`src/rtl/ax301_segment_scanner.sv`:
```
// ax301_segment_scanner
//   Time-multiplexed scan controller for the AX301 6-digit 7-segment display.
//   Holds six hex digits plus decimal points and blank flags in a shadow
//   buffer and decodes them. It cycles the digit selects one at a time, with
//   an all-off gap between digits to suppress ghosting. Host updates land in
//   a pending buffer and are copied to the shadow only at a frame boundary,
//   or while idle.
//
// Optional feature: define SEG_SCAN_BRIGHTNESS_EN to add a brightness[3:0]
//   input that shortens the active part of each digit slot.
//
// Ports
//   CLK         system clock
//   nRST        synchronous active-low reset
//   enable      1 = scan, 0 = display off
//   upd_valid   host offers new display content
//   upd_ready   pending buffer empty; update taken on valid & ready
//   upd_digits  six nibbles, digit i = [4i+3:4i]
//   upd_dp      decimal point per digit, 1 = lit
//   upd_blank   1 = digit dark (select still driven)
//   brightness  (optional) active-slot length, 15 = full slot
//   frame_done  1-cycle pulse after the digit-5 slot and its gap
//   seg_ctrl    {sel[5:0], segment[7:0]}, both active-low
module ax301_segment_scanner #(
  parameter int SLOT_CYCLES  = 50000,
  parameter int BLANK_CYCLES = 500
) (
  input  logic        CLK,
  input  logic        nRST,
  input  logic        enable,
  input  logic        upd_valid,
  output logic        upd_ready,
  input  logic [23:0] upd_digits,
  input  logic [5:0]  upd_dp,
  input  logic [5:0]  upd_blank,
`ifdef SEG_SCAN_BRIGHTNESS_EN
  input  logic [3:0]  brightness,
`endif
  output logic        frame_done,
  output logic [13:0] seg_ctrl
);

  localparam int MAXC = (SLOT_CYCLES > BLANK_CYCLES) ? SLOT_CYCLES : BLANK_CYCLES;
  localparam int CW   = (MAXC < 2) ? 1 : $clog2(MAXC);
  localparam logic [CW-1:0] SLOT_LAST  = CW'(SLOT_CYCLES - 1);
  localparam logic [CW-1:0] BLANK_LAST = CW'((BLANK_CYCLES == 0) ? 0 : BLANK_CYCLES - 1);

  typedef enum logic [1:0] {IDLE, SHOW, BLANK} state_e;
  typedef struct packed {
    logic [23:0] digits;
    logic [5:0]  dp;
    logic [5:0]  blank;
  } disp_t;

  state_e        state_q, state_d;
  logic [CW-1:0] ctr_q, ctr_d;
  logic [2:0]    idx_q, idx_d, idx_nxt;
  disp_t         pend_q, pend_d, shadow_q, shadow_d;
  logic          pend_vld_q, pend_vld_d;
  logic [5:0]    sel_q, sel_d;
  logic [7:0]    seg_q, seg_d;
  logic          ready_q, ready_d;
  logic          fd_q, fd_d;
  logic          boundary, accept, apply;
`ifdef SEG_SCAN_BRIGHTNESS_EN
  logic [3:0]    bright_q, bright_d;
  logic          sel_on;
`endif

  // Active-low decode, dp bit (bit 7) off.
  function automatic logic [7:0] decode(input logic [3:0] n);
    case (n)
      4'h0: decode = 8'hC0;  4'h1: decode = 8'hF9;
      4'h2: decode = 8'hA4;  4'h3: decode = 8'hB0;
      4'h4: decode = 8'h99;  4'h5: decode = 8'h92;
      4'h6: decode = 8'h82;  4'h7: decode = 8'hF8;
      4'h8: decode = 8'h80;  4'h9: decode = 8'h90;
      4'hA: decode = 8'h88;  4'hB: decode = 8'h83;
      4'hC: decode = 8'hC6;  4'hD: decode = 8'hA1;
      4'hE: decode = 8'h86;  default: decode = 8'h8E;
    endcase
  endfunction

  assign idx_nxt = (idx_q == 3'd5) ? 3'd0 : idx_q + 3'd1;

  // Next-state: scan sequencing. boundary marks the edge leaving digit 5.
  always_comb begin
    state_d  = state_q;
    ctr_d    = ctr_q;
    idx_d    = idx_q;
    boundary = 1'b0;
    if (!enable) begin
      state_d = IDLE;
      ctr_d   = '0;
      idx_d   = '0;
    end else begin
      case (state_q)
        IDLE: begin
          state_d = SHOW;
          ctr_d   = '0;
          idx_d   = '0;
        end
        SHOW: begin
          if (ctr_q == SLOT_LAST) begin
            ctr_d = '0;
            if (BLANK_CYCLES == 0) begin
              idx_d    = idx_nxt;
              boundary = (idx_q == 3'd5);
            end else begin
              state_d = BLANK;
            end
          end else begin
            ctr_d = ctr_q + CW'(1);
          end
        end
        BLANK: begin
          if (ctr_q == BLANK_LAST) begin
            ctr_d    = '0;
            state_d  = SHOW;
            idx_d    = idx_nxt;
            boundary = (idx_q == 3'd5);
          end else begin
            ctr_d = ctr_q + CW'(1);
          end
        end
        default: state_d = IDLE;
      endcase
    end
  end

  // Double buffering: accept needs an empty pending slot, apply needs a full
  // one, so the two never coincide.
  always_comb begin
    accept     = upd_valid & ready_q;
    apply      = pend_vld_q & (boundary | (state_q == IDLE));
    shadow_d   = apply ? pend_q : shadow_q;
    pend_d     = accept ? disp_t'{upd_digits, upd_dp, upd_blank} : pend_q;
    pend_vld_d = accept | (pend_vld_q & ~apply);
    ready_d    = ~pend_vld_d;
    fd_d       = boundary;
  end

  // Outputs are registered from the next-state values, so a new digit shows
  // on the cycle right after the transition is sampled.
  always_comb begin
    sel_d = 6'h3F;
    seg_d = 8'hFF;
`ifdef SEG_SCAN_BRIGHTNESS_EN
    bright_d = (state_d == SHOW && ctr_d == '0) ? brightness : bright_q;
    sel_on   = (bright_d == 4'hF) ||
               (int'(ctr_d) < (SLOT_CYCLES >> 4) * (int'(bright_d) + 1));
`endif
    if (state_d == SHOW) begin
      sel_d = ~(6'b1 << idx_d);
      if (!shadow_d.blank[idx_d])
        seg_d = decode(shadow_d.digits[{idx_d, 2'b00} +: 4]) & ~{shadow_d.dp[idx_d], 7'b0};
`ifdef SEG_SCAN_BRIGHTNESS_EN
      if (!sel_on) sel_d = 6'h3F;
`endif
    end
  end

  always_ff @(posedge CLK) begin
    if (!nRST) begin
      state_q    <= IDLE;
      ctr_q      <= '0;
      idx_q      <= '0;
      pend_q     <= '0;
      pend_vld_q <= 1'b0;
      shadow_q   <= '0;
      sel_q      <= 6'h3F;
      seg_q      <= 8'hFF;
      ready_q    <= 1'b1;
      fd_q       <= 1'b0;
`ifdef SEG_SCAN_BRIGHTNESS_EN
      bright_q   <= 4'hF;
`endif
    end else begin
      state_q    <= state_d;
      ctr_q      <= ctr_d;
      idx_q      <= idx_d;
      pend_q     <= pend_d;
      pend_vld_q <= pend_vld_d;
      shadow_q   <= shadow_d;
      sel_q      <= sel_d;
      seg_q      <= seg_d;
      ready_q    <= ready_d;
      fd_q       <= fd_d;
`ifdef SEG_SCAN_BRIGHTNESS_EN
      bright_q   <= bright_d;
`endif
    end
  end

  assign upd_ready  = ready_q;
  assign frame_done = fd_q;
  assign seg_ctrl   = {sel_q, seg_q};

endmodule

```
`config.mk`:
```
export PLATFORM = asap7
export DESIGN_NAME = ax301_segment_scanner
export DESIGN_NICKNAME = d
export VERILOG_FILES = /design/src/rtl/ax301_segment_scanner.sv
export SDC_FILE = /design/constraint.sdc
export NUM_CORES = 1
export LEC_CHECK = 0
export ABC_AREA = 1
export BUFFER_PORTS_ARGS = -buffer_cell BUFx3_ASAP7_75t_R
export CORE_MARGIN = 1.5
export CORE_UTILIZATION = 55
export CORNER = WC
export DETAILED_ROUTE_END_ITERATION = 12
export PLACE_DENSITY = 0.76
export SYNTH_ARGS = -nofsm -noshare
export SYNTH_HDL_FRONTEND = slang
export SYNTH_SLANG_ARGS = --single-unit
```
`constraint.sdc`:
```
# times in ps, capacitances in fF
create_clock -name CLK -period 1050 [get_ports CLK]
set_clock_uncertainty 15 [all_clocks]
set_input_delay 52.5 -clock CLK [delete_from_list [all_inputs] [get_ports CLK]]
set_output_delay 52.5 -clock CLK [all_outputs]
set_load 2 [all_outputs]
```
# After elaboration in Yosys (flattened, before gate mapping)
# Memory sizes are Yosys's and may differ from the RTL's.
# Cells that the tools add are included.
[op_classes]
add_sub_neg = 2
n_lt_le_gt_ge = 1
n_eq_ne = 6
n_shift = 2
muxes = 21
n_bitwise = 12
n_reduce_logical = 5
[ops]
columns = ["operator", "count"]
rows = [
  ["case mux 16 bit (3 select lines)", 1],
  ["2-to-1 mux 36 bit", 1],
  ["2-to-1 mux 16 bit", 2],
  ["indexed part select 24 x 6 -> 4 bit", 1],
  ["adder 16 x 1 -> 16 bit, second input constant", 1],
  ["== test 16 bit, second input constant", 1],
  ["== test 16 x 9 -> 1 bit, second input constant", 1],
  ["2-to-1 mux 8 bit", 2],
  ["2-to-1 mux 3 bit", 3],
  ["AND 8 bit", 1],
  ["NOT 8 bit", 1],
  ["binary-select mux 1 bit (select 3 bit)", 2],
  ["2-to-1 mux 2 bit", 3],
  ["NOT 6 bit", 1],
  ["case mux 2 bit (3 select lines)", 1],
  ["case mux 3 bit (2 select lines)", 1],
  ["left shift 1 x 3 -> 6 bit, first input constant", 1],
  ["2-to-1 mux 1 bit", 5],
  ["== test 2 x 1 -> 1 bit, second input constant", 2],
  ["less-than comparator 3 x 4 -> 1 bit, second input constant", 1],
  ["NOT 1 bit", 4],
  ["AND reduction 2 bit", 2],
  ["adder 3 x 1 -> 3 bit, second input constant", 1],
  ["AND 1 bit", 3],
  ["other kinds (6)", 7],
]
[totals]
register_bits = 110
rom_bits = 112
input_bits = 40
word_cells = 64
memories = 1
[memory_table]
columns = ["name", "words", "word_bits", "read_ports", "rd_ports_with_merged_regs", "wr", "line", "rtl"]
rows = [
  ["(name not given)", 16, 7, 1, 0, 0, "72", "case (n)"],
]

# Depth between registers and ports, before layout
# Gate-level depths: netlist of run 1.
[depth]
ltp_word = 12
ltp_mapped = 19

# Least setup slack after synthesis of run 1
# No wires, ideal clock.
[synth_timing]
kind = "register to register"
start = "register ctr_q[8]"
end = "register seg_q[0]"
setup_ps = 30.0
arrival_ps = 611.9
path_slack_ps = 393.1
stages_incl_launch_ff = 17
n_path_buf = 1
period_less_slack_ps = 656.9
cell_sequence = "DFFHQNx1 > INVx2 > NAND2x1 > NOR2x1 > NAND2x1 > NOR3x1 > AOI21x1 > NOR2x2 > BUFx12f > NAND2x1 > AND3x1 > NOR2x1 > AOI21x1 > NAND2x2 > OAI21x1 > NOR2x1 > NAND2x2"
[synth_via]
elab_chain_cells = 12
[synth_rtl]
columns = ["item", "line", "rtl"]
rows = [
  ["from (decl)", "56", "logic [CW-1:0] ctr_q, ctr_d;"],
  ["from (signal assigned)", "180", "ctr_q <= ctr_d;"],
  ["== test 16 x 9 -> 1 bit", "117", "if (ctr_q == BLANK_LAST) begin"],
  ["2-to-1 mux 1 bit", "117", ""],
  ["2-to-1 mux 1 bit", "97", "case (state_q)"],
  ["2-to-1 mux 1 bit", "92", "if (!enable) begin"],
  ["bitwise OR 1 bit", "135", "apply = pend_vld_q & (boundary | (state_q == IDLE));"],
  ["AND 1 bit", "135", ""],
  ["2-to-1 mux 36 bit", "136", "shadow_d = apply ? pend_q : shadow_q;"],
  ["indexed part select 24 x 6 -> 4 bit", "156", "seg_d = decode(shadow_d.digits[{idx_d, 2'b00} +: 4]) & ~{shadow_d.dp[idx_d], 7'b0};"],
  ["memory (16 x 7 bit)", "-", ""],
  ["2-to-1 mux 8 bit", "155", "if (!shadow_d.blank[idx_d])"],
  ["2-to-1 mux 8 bit", "153", "if (state_d == SHOW) begin"],
  ["AND 8 bit", "156", ""],
  ["to (signal assigned)", "186", "seg_q <= seg_d;"],
  ["to (decl)", "61", "logic [7:0] seg_q, seg_d;"],
]
# Parallel ways exist; a longest one is shown, timed or not. The select of a mux whose other input is x is not followed.
# A chain may end at the register's enable or synchronous reset.

# Worst setup path after layout of run 1
[layout_timing]
start = "register state_q[0]"
end = "register seg_q[0]"
[layout_via]
elab_chain_cells = 11
[layout_rtl]
columns = ["item", "line", "rtl"]
rows = [
  ["from (decl)", "55", "state_e state_q, state_d;"],
  ["from (signal assigned)", "179", "state_q <= state_d;"],
  ["== test 2 bit", "97", ""],
  ["2-to-1 mux 1 bit", "97", ""],
  ["2-to-1 mux 1 bit", "92", ""],
  ["bitwise OR 1 bit", "135", ""],
  ["AND 1 bit", "135", ""],
  ["2-to-1 mux 36 bit", "136", ""],
  ["indexed part select 24 x 6 -> 4 bit", "156", ""],
  ["memory (16 x 7 bit)", "-", ""],
  ["2-to-1 mux 8 bit", "155", ""],
  ["2-to-1 mux 8 bit", "153", ""],
  ["AND 8 bit", "156", ""],
]
# Parallel ways exist; a longest one is shown, timed or not. The select of a mux whose other input is x is not followed.

==> metrics.md, run 1 <==
| Metric | Value |
|---|---|
| Post-synthesis net count | ~770 |
| Die Ht | 15.7 µm |
| LEAKAGE | between 1000 and 1500 nW |
| CTS root buf | BUFx4 |
| WHS Path Cells | 3 |
| Clock Latency Late Sink | between 100 and 150 ps |
| Total number of vias | approximately 6100 |
| Yosys cell types | 29 |
| Cts bufs inserted | 9 |
| Gp weighted congestion | approximately 0.57 |
| Fin area | around 100 µm² |
| Highest net fanout along the worst path | 27 |
| First-pass GRT wire length | around 2.7 mm |
| CTS Sinks | 110 |
| Placed cell area | ~93 µm² |
| Min cycle time layout | between 800 and 900 ps |
| GRT Total Usage | 0.0839 |
| Vias per cell | 6.65 |
| CTS max path bufs | 2 |
| Hold_sp | enable |
| DR iter-0 viols | about 130 |
| CTS tree | done |
| R2R Path End | seg_q[0] |
| Status | complete, no violations |
| Register clock-pin slew on the reported worst setup and hold paths | between 40 and 50 ps |
| Warnings, synthesis | 1 |
| CP Launch Type | flip-flop |
| IR Drop Worst-Case VDD | about 0.00069 V |
| # Post-CTS Setup Buffers | 0 |
| R2r setup slk | roughly 200 ps |
| Sequential share of the synthesized area | 0.361 |
| Synth area leaders | DFFHQNx1, NAND2x1, OA21x2 |
| Tightest Pin Transition | roughly 250 ps |
| CTS H-Tree Depth | 3 |
| Synth area leader | DFFHQNx1 |
| Fmax | 1180 MHz |
| Power density over cell area | a little over 2000 nW/µm² |
| Placed Cells incl. Taps | roughly 840 |
| Setup TNS | 0 ps |
| Number of global-route vias before repair | just under 6000 |
| Critical path class | reg -> reg |
| Synth top area share | 0.361 |
| Final hold vios | 0 |
| Post-DP HPWL | between 1 and 1.5 mm |
| CP arrival | between 900 and 1000 ps |
| Largest net degree at the start of global routing | 41 |
| Core area | ~160 µm² |
| Maxcap violations | 0 |
| Critical Path RT | around 1100 ps |
| Std-Cell Rows | 46 |
| Ant. Diodes | 0 |
| Hold EP | ctr_q[12] |
| Average wire per cell in the routed design | roughly 1.8 µm |
| Finished Layout Cells | between 900 and 1000 |
| Critical Path End Type | flip-flop |
| Share of cells above drive strength 1 | 0.333 |
| DRC | 0 |
| Die ar. | approximately 250 µm² |
| Die extent in x | 15.7 µm |
| Reg2reg path depth | 14 |
| Final period utilization | 0.805 |
| Area Growth Syn to Fin | 13.0% |
| Synthesized area | 88.8 µm² |
| Pre-antenna DRT Iters | 6 |
| Total Power | roughly 0.00021 W |
| Max Slew Vio Count | 0 |
| RSZ-0062 raised after global routing | false |
| Top Ports | 56 |
| WL final | roughly 1.7 mm |
| FF+latch count, synth | 110 |
| Crit Reg-Reg Startpoint | state_q[0] |
| Layout Nets | 867 |
| GR Overflow Total | 0 |
| Hold Crit Class | in -> reg |
| Number of port buffers | 55 |
| Max-slew headroom | 0.229 |
| Setup-failing EPs final | 0 |
| Avg Inst Size Synth | 0.122 µm² |
| Post-DRT Antenna Nets | 0 |
| Initial Utilization | 0.563 |
| Gate Count Post-Synth | 728 |
## cell usage in the layout, fill, tap and decap left out
| cell | n |
|---|---|
| AND2x2 | 35 |
| AND3x1 | 27 |
| AND3x2 | 1 |
| AND4x1 | 2 |
| AND5x1 | 1 |
| AO21x1 | 20 |
| AO32x1 | 4 |
| AOI211x1 | 3 |
| AOI21x1 | 37 |
| AOI22x1 | 1 |
| BUFx10 | 1 |
| BUFx2 | 76 |
| BUFx24 | 1 |
| BUFx3 | 55 |
| BUFx4 | 9 |
| BUFx4f | 2 |
| DFFHQNx1 | 110 |
| INVx1 | 97 |
| INVx2 | 7 |
| INVx5 | 1 |
| INVx6 | 1 |
| NAND2x1 | 100 |
| NAND2x2 | 6 |
| NAND3x1 | 26 |
| NOR2x1 | 71 |
| NOR2x2 | 6 |
| NOR3x1 | 5 |
| OA211x2 | 12 |
| OA21x2 | 63 |
| OAI21x1 | 45 |
| OR3x1 | 5 |
| OR5x1 | 1 |
| XOR2x2 | 1 |
## registers in the layout (all words and copies together) (netlist names)
name and flops:
ctr_q 16, frame_done 1, idx_q 3, pend_q 36, pend_vld_q 1, seg_q 8
sel_q 6, shadow_q 36, state_q 2, upd_ready 1
## cell usage after synthesis, drive strengths merged
cell type / n
INV: 104
NOR2: 77
AOI211: 3
XOR2: 1
DFFHQN: 110
NOR3: 5
NAND3: 26
AND4: 2
AOI21: 37
OA211: 12
OR3: 5
AO32: 4
AND5: 1
AND3: 28
AND2: 35
NAND2: 106
AOI22: 1
AO21: 20
OA21: 63
BUF: 42
OR5: 1
OAI21: 45
## critical path: stages, from the launching register on
cell,delay (ps)
DFFHQNx1,127
INVx2,59
NOR2x2,126
INVx2,80
NOR2x2,112
NAND2x1,36
NAND2x1,36
NOR2x1,29
NOR2x1,28
AOI21x1,33
NOR2x1,37
INVx2,21
OAI21x1,26
NOR2x1,30
NAND2x2,18
## cells by family after synthesis
group	Yosys count	share of synthesized area
xor gates and xnor gates	1	0.00181
buffers and inverters	146	0.0921
DFF	110	0.361
and+or+nand+nor	286	0.316
AOI/OAI and AO/OA	185	0.228
## final cells by class
cell class / instances / area (µm²)
sequential: 110 / 32.1
clock buffer: 14 / 1.87
clock inverter: 2 / 0.219
timing repair buffer: 130 / 10.3
multi-input combinational: 472 / 48.5
fill: 808 / 57.3
inverter: 104 / 4.65
tap: 92 / 2.68
## power breakdown
part	switching [W]	total [W]	internal, W
combinational	0.0000207	0.0000401	0.0000185
clock	0.0000325	0.0000598	0.0000272
sequential	0.00000278	0.000107	0.000104
total	0.0000560	0.000207	0.000150
## stage by stage
stage / hold slack, ps / util / setup slack [ps]
after floorplan: 54.6 / - / 393
after global placement: 78.0 / 0.590 / 222
after detailed placement: 78.1 / 0.590 / 210
after CTS: 0.177 / 0.631 / 201
after global routing: 4.34 / 0.636 / 169
final: 9.22 / 0.636 / 205
## worst max path at each step
stage                    end  slack [ps]  startpoint  cells after the start
floorplan           seg_q[0]         393    ctr_q[8]                     16
detailed placement  seg_q[0]         210  state_q[0]                     14
CTS                 seg_q[0]         201  state_q[0]                     14
global route        seg_q[0]         169  state_q[0]                     14
finish              seg_q[0]         205  state_q[0]                     14
global placement    seg_q[0]         222  state_q[0]                     14
## repair_timing
item / 4_1_cts / 5_1_grt
hold endpoints to repair: 42 / 12
resized for setup: 0 / 0
hold buffers: 59 / 12
## metal layers
layer,track usage,vias to the layer above,routed length [µm]
M7,0,-,0
M6,0,0,0
M5,0.0253,2,48
M4,0.0174,43,142
M3,0.160,294,797
M2,0.205,3286,698
M1,-,2522,-
No activity file was read; power rests on OpenSTA's default activity.
==> run 2: changes to the inputs <==
==> constraint.sdc (replaced) <==
# times in ps, capacitances in fF
create_clock -name CLK -period 837 [get_ports CLK]
set_clock_uncertainty 15 [all_clocks]
set_input_delay 41.85 -clock CLK [delete_from_list [all_inputs] [get_ports CLK]]
set_output_delay 41.85 -clock CLK [all_outputs]
set_load 2 [all_outputs]
==> run 2 against run 1 <==
Clock power grew 13%. Non-clock buffer count is 32 higher. Flip-flop and latch count unchanged. Design area grew 2.7%. Critical path depth up 2. Global-route usage up 0.25 points. Total power up 23%. Worst hold slack gained 1.1 ps. First-iteration DRC count down 12%. Utilization up 1.7 points. Sequential power grew 26%. Combinational power up 32%. Critical path type unchanged. Critical endpoint unchanged.
==> metrics.md, run 2 (synthesis results as in run 1) <==
| Metric | Value |
|---|---|
| Status | complete, no violations (unchanged) |
| DR iter-0 viols | 111 (was 126) |
| Power density over cell area | 2480 nW/µm² (was 2070 nW/µm²) |
| Max Slew Vio Count | 0 (unchanged) |
| Highest net fanout along the worst path | 13 (was 27) |
| Critical Path End Type | flip-flop (unchanged) |
| Share of cells above drive strength 1 | 0.358 (was 0.333) |
| Hold Crit Class | in -> reg (unchanged) |
| Reg2reg path depth | 16 (was 14) |
| R2R Path End | seg_q[0] (unchanged) |
| Most common cell on crit path | OAI21x1 (was NOR2x1) |
| CTS tree | done (unchanged) |
| LEAKAGE | 1230 nW (was 1200 nW) |
| Core area | 158 µm² (unchanged) |
| CP Launch Type | flip-flop (unchanged) |
| CTS root buf | BUFx4 (unchanged) |
| Post-CTS sizing | 0 (unchanged) |
| IR Drop Worst-Case VDD | 0.000978 V (was 0.000695 V) |
| Tightest Pin Transition | 228 ps (was 247 ps) |
| First-pass GRT wire length | 2.79 mm (was 2.72 mm) |
| Biggest regs | pend_q (36), shadow_q (36), ctr_q (16) (unchanged) |
| DRC | 0 (unchanged) |
| Initial Utilization | 0.563 (unchanged) |
| CTS max path bufs | 2 (unchanged) |
| Setup crit start | ctr_q[8] (was state_q[0]) |
| Number of port buffers | 55 (unchanged) |
| Vias per cell | 6.55 (was 6.65) |
| Post-DRT Antenna Nets | 0 (unchanged) |
| Std-Cell Rows | 46 (unchanged) |
| CTS Sinks | 110 (unchanged) |
| GRT Total Usage | 0.0864 (was 0.0839) |
| R2r setup slk | 76 ps (was 205 ps) |
| CP cell instances | INVx2 -> NAND2x1 -> NOR2x1 -> NAND2x1 -> NOR3x1 -> OAI21x1 -> NAND2x2 -> AOI21x1 -> OAI21x1 -> NAND2x1 -> OAI21x1 -> NOR2x1 -> INVx2 -> OAI21x1 -> NOR2x1 -> NAND2x2 (was INVx2 -> NOR2x2 -> INVx2 -> NOR2x2 -> NAND2x1 -> NAND2x1 -> NOR2x1 -> NOR2x1 -> AOI21x1 -> NOR2x1 -> INVx2 -> OAI21x1 -> NOR2x1 -> NAND2x2) |
| Post-DP HPWL | 1.26 mm (was 1.24 mm) |
| Final period utilization | 0.909 (was 0.805) |
| Die ar. | 247 µm² (unchanged) |
| Die Ht | 15.7 µm (unchanged) |
| Worst path bufs/invs | 2 (was 3) |
| Area Growth Syn to Fin | 16.0% (was 13.0%) |
| Reg power frac | 0.528 (was 0.518) |
| Worst path depth | 16 (was 14) |
| Largest net degree at the start of global routing | 43 (was 41) |
| Total number of vias | 6258 (was 6147) |
| Critical Path RT | 899 ps (was 1113 ps) |
| Most common cell after layout, fill and taps aside | DFFHQNx1 (unchanged) |
| Average wire per cell in the routed design | 1.79 µm (was 1.82 µm) |
| Fillers | 806 (was 808) |
| Register clock-pin slew on the reported worst setup and hold paths | 50 ps (was 47 ps) |
| Crit Reg-Reg Startpoint | ctr_q[8] (was state_q[0]) |
| Number of global-route vias before repair | 5924 (was 5863) |
| Sw Share | 0.289 (was 0.270) |
| CP arrival | 823 ps (was 908 ps) |
| Internal power | 0.000180 W (was 0.000150 W) |
| Final Hold Slack | 10.3 ps (was 9.22 ps) |
| Min cycle time layout | 761 ps (was 845 ps) |
| Cts bufs inserted | 9 (unchanged) |
| Critical path's top delay family | simple AND/OR/NAND/NOR gates (unchanged) |
| Die extent in x | 15.7 µm (unchanged) |
| WL final | 1.71 mm (was 1.69 mm) |
| RSZ-0062 raised after global routing | false (unchanged) |
| Fmax | 1310 MHz (was 1180 MHz) |
| Worst path slowest cell | DFFHQNx1 (unchanged) |
| Clock Latency Late Sink | 104 ps (was 101 ps) |
| Setup TNS | 0 ps (unchanged) |
| GR Overflow Total | 0 (unchanged) |
| Placed cell area | 93.3 µm² (was 93.0 µm²) |
| Fin area | 103 µm² (was 100 µm²) |
| Area of the multi-input gates | 48.5 µm² (unchanged) |
| Max-slew headroom | 0.287 (was 0.229) |
| Total Power | 0.000255 W (was 0.000207 W) |
| Most frequent cells in the layout | DFFHQNx1, BUFx2, NAND2x1 (was DFFHQNx1, NAND2x1, INVx1) |
| Psw | 0.0000738 W (was 0.0000560 W) |
| Maxcap violations | 0 (unchanged) |
| Gp weighted congestion | 0.588 (was 0.571) |
| Top Ports | 56 (unchanged) |
| Crit path to | seg_q[0] (unchanged) |
| CTS H-Tree Depth | 3 (unchanged) |
| # Post-CTS Setup Buffers | 0 (unchanged) |
| Layout Nets | 899 (was 867) |
| Final hold vios | 0 (unchanged) |
| Comb power frac | 0.208 (was 0.193) |
| Ant. Diodes | 0 (unchanged) |
| Critical path class | reg -> reg (unchanged) |
| Pre-antenna DRT Iters | 4 (was 6) |
| Register area | 32.1 µm² (unchanged) |
| Clock share of power | 0.264 (was 0.289) |
| Crit path largest cell delay | 119 ps (was 127 ps) |
| Setup-failing EPs final | 0 (unchanged) |
-- run 2: cell count changes in the layout (fill, tap and decap cells not counted), sizes merged --
cell | before | now
CKINVDC | 0 | 3
BUF | 144 | 173
-- run 2: per-layer routing --
| layer | part of all wire | vias up | track usage | wire length (µm) |
|---|---|---|---|---|
| M7 | 0 | - | 0 | 0 |
| M4 | 0.075 | 38 | 0.0233 | 128 |
| M1 | - | 2586 | - | - |
| M6 | 0 | 0 | 0 | 0 |
| M2 | 0.41 | 3350 | 0.197 | 695 |
| M3 | 0.49 | 284 | 0.174 | 841 |
| M5 | 0.026 | 0 | 0.0236 | 44 |
-- run 2: timing repair --
| action | CTS | global route |
|---|---|---|
| endpoints found under the hold margin | 41 | 10 |
| endpoints found under the setup margin | 0 | 0 |
| hold buffers | 89 | 10 |
-- run 2: how the worst min path moves through the flow --
stage / depth (start not counted) / startpoint / to
2_1_floorplan: 1 / upd_dp[4] / pend_q[10]
3_3_place_gp: 2 / upd_digits[18] / pend_q[30]
3_5_place_dp: 2 / upd_digits[15] / pend_q[27]
4_1_cts: 4 / upd_dp[0] / pend_q[6]
5_1_grt: 3 / nRST / shadow_q[32]
6_report: 3 / nRST / shadow_q[32]
-- run 2: through the flow --
step,utilization,cells,setup WS [ps]
floorplan,-,728,180
global placement,0.592,841,114
detailed placement,0.592,841,93.2
CTS,0.649,946,81.7
global route,0.653,956,42.1
finish,0.653,956,76.5
-- run 2: power groups by stage --
stage / Clock [W] / Combinational (W) / Sequential (W)
floorplan: 0 / 0.0000398 / 0.000139
global placement: 0 / 0.0000454 / 0.000140
detailed placement: 0 / 0.0000461 / 0.000140
CTS: 0.0000683 / 0.0000522 / 0.000135
global route: 0.0000715 / 0.0000557 / 0.000135
finish: 0.0000674 / 0.0000530 / 0.000135
-- run 2: worst reg2reg max path, stage by stage (launching register included) --
cell and delay, ps:
DFFHQNx1 119, INVx2 36, NAND2x1 34, NOR2x1 27
NAND2x1 38, NOR3x1 35, OAI21x1 30, NAND2x2 30
AOI21x1 102, OAI21x1 47, NAND2x1 34, OAI21x1 50
NOR2x1 44, INVx2 22, OAI21x1 26, NOR2x1 30
NAND2x2 18
-- run 2: area by class of cell --
class / instances / share of cell area
clock buffer: 11 / 0.0116
inverter: 104 / 0.0452
timing repair buffer: 162 / 0.122
sequential: 110 / 0.312
clock inverter: 5 / 0.0119
multi-input combinational: 472 / 0.471
tap: 92 / 0.0261
==> run 3: changes to the inputs <==
--- a/config.mk
+++ b/config.mk
@@ -11,7 +11,7 @@
 export CORE_UTILIZATION = 55
 export CORNER = WC
 export DETAILED_ROUTE_END_ITERATION = 12
-export PLACE_DENSITY = 0.76
+export PLACE_DENSITY = 0.79
 export SYNTH_ARGS = -nofsm -noshare
 export SYNTH_HDL_FRONTEND = slang
 export SYNTH_SLANG_ARGS = --single-unit
==> constraint.sdc (replaced) <==
# times in ps, capacitances in fF
create_clock -name CLK -period 640 [get_ports CLK]
set_clock_uncertainty 15 [all_clocks]
set_input_delay 32 -clock CLK [delete_from_list [all_inputs] [get_ports CLK]]
set_output_delay 32 -clock CLK [all_outputs]
set_load 2 [all_outputs]
==> run 3 against run 2 <==
The run now ends with negative setup slack unresolved. Routed wire length increased by 7.3%. Setup slack got worse by 95 ps. Maximum frequency increased by 15%. Die area unchanged. Critical path type unchanged.
==> metrics.md, run 3 (synthesis results as in run 1) <==
| Metric | Value |
|---|---|
| Placed Cells incl. Taps | 915 (was 841) |
| CP cell instances | BUFx3 -> NAND2x2 -> NOR2x1 -> NAND2x1 -> NOR3x1 -> AOI21x1 -> NOR2x2 -> BUFx3 -> NAND2x1 -> AOI21x1 -> BUFx2 -> INVx1 -> NAND3x1 -> OAI21x1 -> AO21x1 -> AO21x1 (was INVx2 -> NAND2x1 -> NOR2x1 -> NAND2x1 -> NOR3x1 -> OAI21x1 -> NAND2x2 -> AOI21x1 -> OAI21x1 -> NAND2x1 -> OAI21x1 -> NOR2x1 -> INVx2 -> OAI21x1 -> NOR2x1 -> NAND2x2) |
| Hold EP | pend_q[31] (was shadow_q[32]) |
| Maxcap violations | 0 (unchanged) |
| CP arrival | 721 ps (was 823 ps) |
| Most common cell after layout, fill and taps aside | BUFx2 (was DFFHQNx1) |
| Psw | 0.0000947 W (was 0.0000738 W) |
| Top sig layer | M5 (unchanged) |
| Critical path class | reg -> reg (unchanged) |
| Critical path's top delay family | simple AND/OR/NAND/NOR gates (unchanged) |
| Std-Cell Rows | 46 (unchanged) |
| DR WL M3 | 903 µm (was 841 µm) |
| Largest net degree at the start of global routing | 43 (unchanged) |
| Finished Layout Cells | 1050 (was 956) |
| Number of port buffers | 55 (unchanged) |
| Max-slew headroom | 0.182 (was 0.287) |
| Crit Reg-Reg Startpoint | ctr_q[14] (was ctr_q[8]) |
| Critical Path RT | 702 ps (was 899 ps) |
| Fillers | 775 (was 806) |
| First-pass GRT wire length | 3.01 mm (was 2.79 mm) |
| Initial Utilization | 0.563 (unchanged) |
| Critical Path End Type | flip-flop (unchanged) |
| WL final | 1.84 mm (was 1.71 mm) |
| GR Overflow Total | 0 (unchanged) |
| Power density over cell area | 3110 nW/µm² (was 2480 nW/µm²) |
| Average wire per cell in the routed design | 1.75 µm (was 1.79 µm) |
| Highest net fanout along the worst path | 6 (was 13) |
| Final hold vios | 0 (unchanged) |
| Cts bufs inserted | 9 (unchanged) |
| Min cycle time layout | 659 ps (was 761 ps) |
| Worst path depth | 16 (unchanged) |
| Final Hold Slack | 8.32 ps (was 10.3 ps) |
| Die extent in x | 15.7 µm (unchanged) |
| Sw Share | 0.273 (was 0.289) |
| Tightest Pin Transition | 262 ps (was 228 ps) |
| Clock share of power | 0.270 (was 0.264) |
| Setup-failing EPs final | 7 (was 0) |
| DR iter-0 viols | 160 (was 111) |
| Internal power | 0.000251 W (was 0.000180 W) |
| Area Growth Syn to Fin | 25.5% (was 16.0%) |
| Gp weighted congestion | 0.577 (was 0.588) |
| CTS Sinks | 110 (unchanged) |
| M4 WL post-DR | 167 µm (was 128 µm) |
| Failing checks | negative setup slack |
| WHS Path Cells | 4 (was 3) |
| WL M2 | 722 µm (was 695 µm) |
| Post-DRT Antenna Nets | 0 (unchanged) |
| Core area | 158 µm² (unchanged) |
| Top Ports | 56 (unchanged) |
| CTS root buf | BUFx4 (unchanged) |
| CTS tree | done (unchanged) |
| Final period utilization | 1.03 (was 0.909) |
| Register clock-pin slew on the reported worst setup and hold paths | 49 ps (was 50 ps) |
| Max Slew Vio Count | 0 (unchanged) |
| Hold Crit Class | in -> reg (unchanged) |
| RSZ-0062 raised after global routing | true (was false) |
| IR Drop Worst-Case VDD | 0.00127 V (was 0.000978 V) |
| Reg2reg path depth | 16 (unchanged) |
| Fmax | 1520 MHz (was 1310 MHz) |
| Hold_sp | upd_digits[19] (was nRST) |
| Comb power frac | 0.222 (was 0.208) |
| Layout Nets | 994 (was 899) |
| Ant. Diodes | 0 (unchanged) |
| Pre-antenna DRT Iters | 4 (unchanged) |
| Die Ht | 15.7 µm (unchanged) |
| Die ar. | 247 µm² (unchanged) |
| Worst path bufs/invs | 4 (was 2) |
| Reg power frac | 0.507 (was 0.528) |
| LEAKAGE | 1460 nW (was 1230 nW) |
| Final WS setup | -18.5 ps (was 76.5 ps) |
| CTS H-Tree Depth | 3 (unchanged) |
| CP Launch Type | flip-flop (unchanged) |
| Biggest regs | pend_q (36), shadow_q (36), ctr_q (16) (unchanged) |
| GRT Total Usage | 0.0927 (was 0.0864) |
| R2r setup slk | -19 ps (was 76 ps) |
| Post-DP HPWL | 1.34 mm (was 1.26 mm) |
| Clock Latency Late Sink | 101 ps (was 104 ps) |
| DRC | 0 (unchanged) |
| Total number of vias | 6768 (was 6258) |
| Most frequent cells in the layout | BUFx2, DFFHQNx1, INVx1, NAND2x1, BUFx3 (was DFFHQNx1, BUFx2, NAND2x1) |
| Vias per cell | 6.45 (was 6.55) |
| Status | finished, violations left (was complete, no violations) |
| Worst path slowest cell | DFFHQNx1 (unchanged) |
| R2R Path End | seg_q[4] (was seg_q[0]) |
| CTS max path bufs | 2 (unchanged) |
| Number of global-route vias before repair | 6522 (was 5924) |
| Crit path largest cell delay | 89 ps (was 119 ps) |
| Share of cells above drive strength 1 | 0.433 (was 0.358) |
-- run 3: per-layer routing --
metal,global-route usage,vias up
M1,-,2774
M2,0.214,3619
M3,0.191,337
M4,0.0195,38
M5,0.0218,0
M6,0,0
M7,0,-
-- run 3: worst register-to-register path: stages, from the launching register on --
cell      delay [ps]
DFFHQNx1          89
BUFx3             41
NAND2x2           25
NOR2x1            27
NAND2x1           25
NOR3x1            27
AOI21x1           40
NOR2x2            48
BUFx3             49
NAND2x1           30
AOI21x1           27
BUFx2             36
INVx1             15
NAND3x1           17
OAI21x1           50
AO21x1            42
AO21x1            32
-- run 3: through the flow --
step	setup WS [ps]	util	TNS [ps]	cell area [µm²]	total power (W)
4_1_cts	-7.83	0.703	-34.9	111	0.000345
5_1_grt	-41.0	0.707	-262	111	0.000355
6_report	-18.5	0.707	-72.0	111	0.000347
3_5_place_dp	-18.1	0.630	-65.6	99.3	0.000247
3_3_place_gp	-11.8	0.630	-16.8	99.3	0.000246
2_1_floorplan	-10.2	-	-10.2	88.8	0.000234
-- run 3: area by class of cell --
cell class / instances / area, µm² / area share
sequential: 110 / 32.1 / 0.288
inverter: 104 / 4.69 / 0.0421
multi-input combinational: 472 / 49.1 / 0.441
clock buffer: 12 / 1.68 / 0.0151
tap: 92 / 2.68 / 0.0241
timing repair buffer: 257 / 20.7 / 0.186
clock inverter: 3 / 0.467 / 0.00419
-- run 3: how the worst max path moves through the flow --
stage,startpoint,to,slack [ps]
floorplan,ctr_q[8],seg_q[0],-10
global placement,ctr_q[15],seg_q[0],-12
detailed placement,ctr_q[15],seg_q[0],-18
CTS,ctr_q[2],seg_q[0],-8
global route,ctr_q[2],seg_q[4],-41
finish,ctr_q[14],seg_q[4],-19
-- run 3: repair_timing --
action                                  4_1_cts  5_1_grt
setup buffers                                17        4
gates resized for setup                      21        7
pin swaps                                    26       16
hold endpoints to repair                     48        0
endpoints found under the setup margin        7        8
hold buffers                                 99        0
gates cloned                                  0        0
-- run 3: power groups by stage --
stage / Clock [W] / Combinational [W] / Sequential [W]
after floorplan: 0 / 0.0000518 / 0.000182
after global placement: 0 / 0.0000632 / 0.000183
after detailed placement: 0 / 0.0000641 / 0.000183
after CTS: 0.0000940 / 0.0000756 / 0.000176
after global routing: 0.0000985 / 0.0000804 / 0.000176
final: 0.0000937 / 0.0000771 / 0.000176
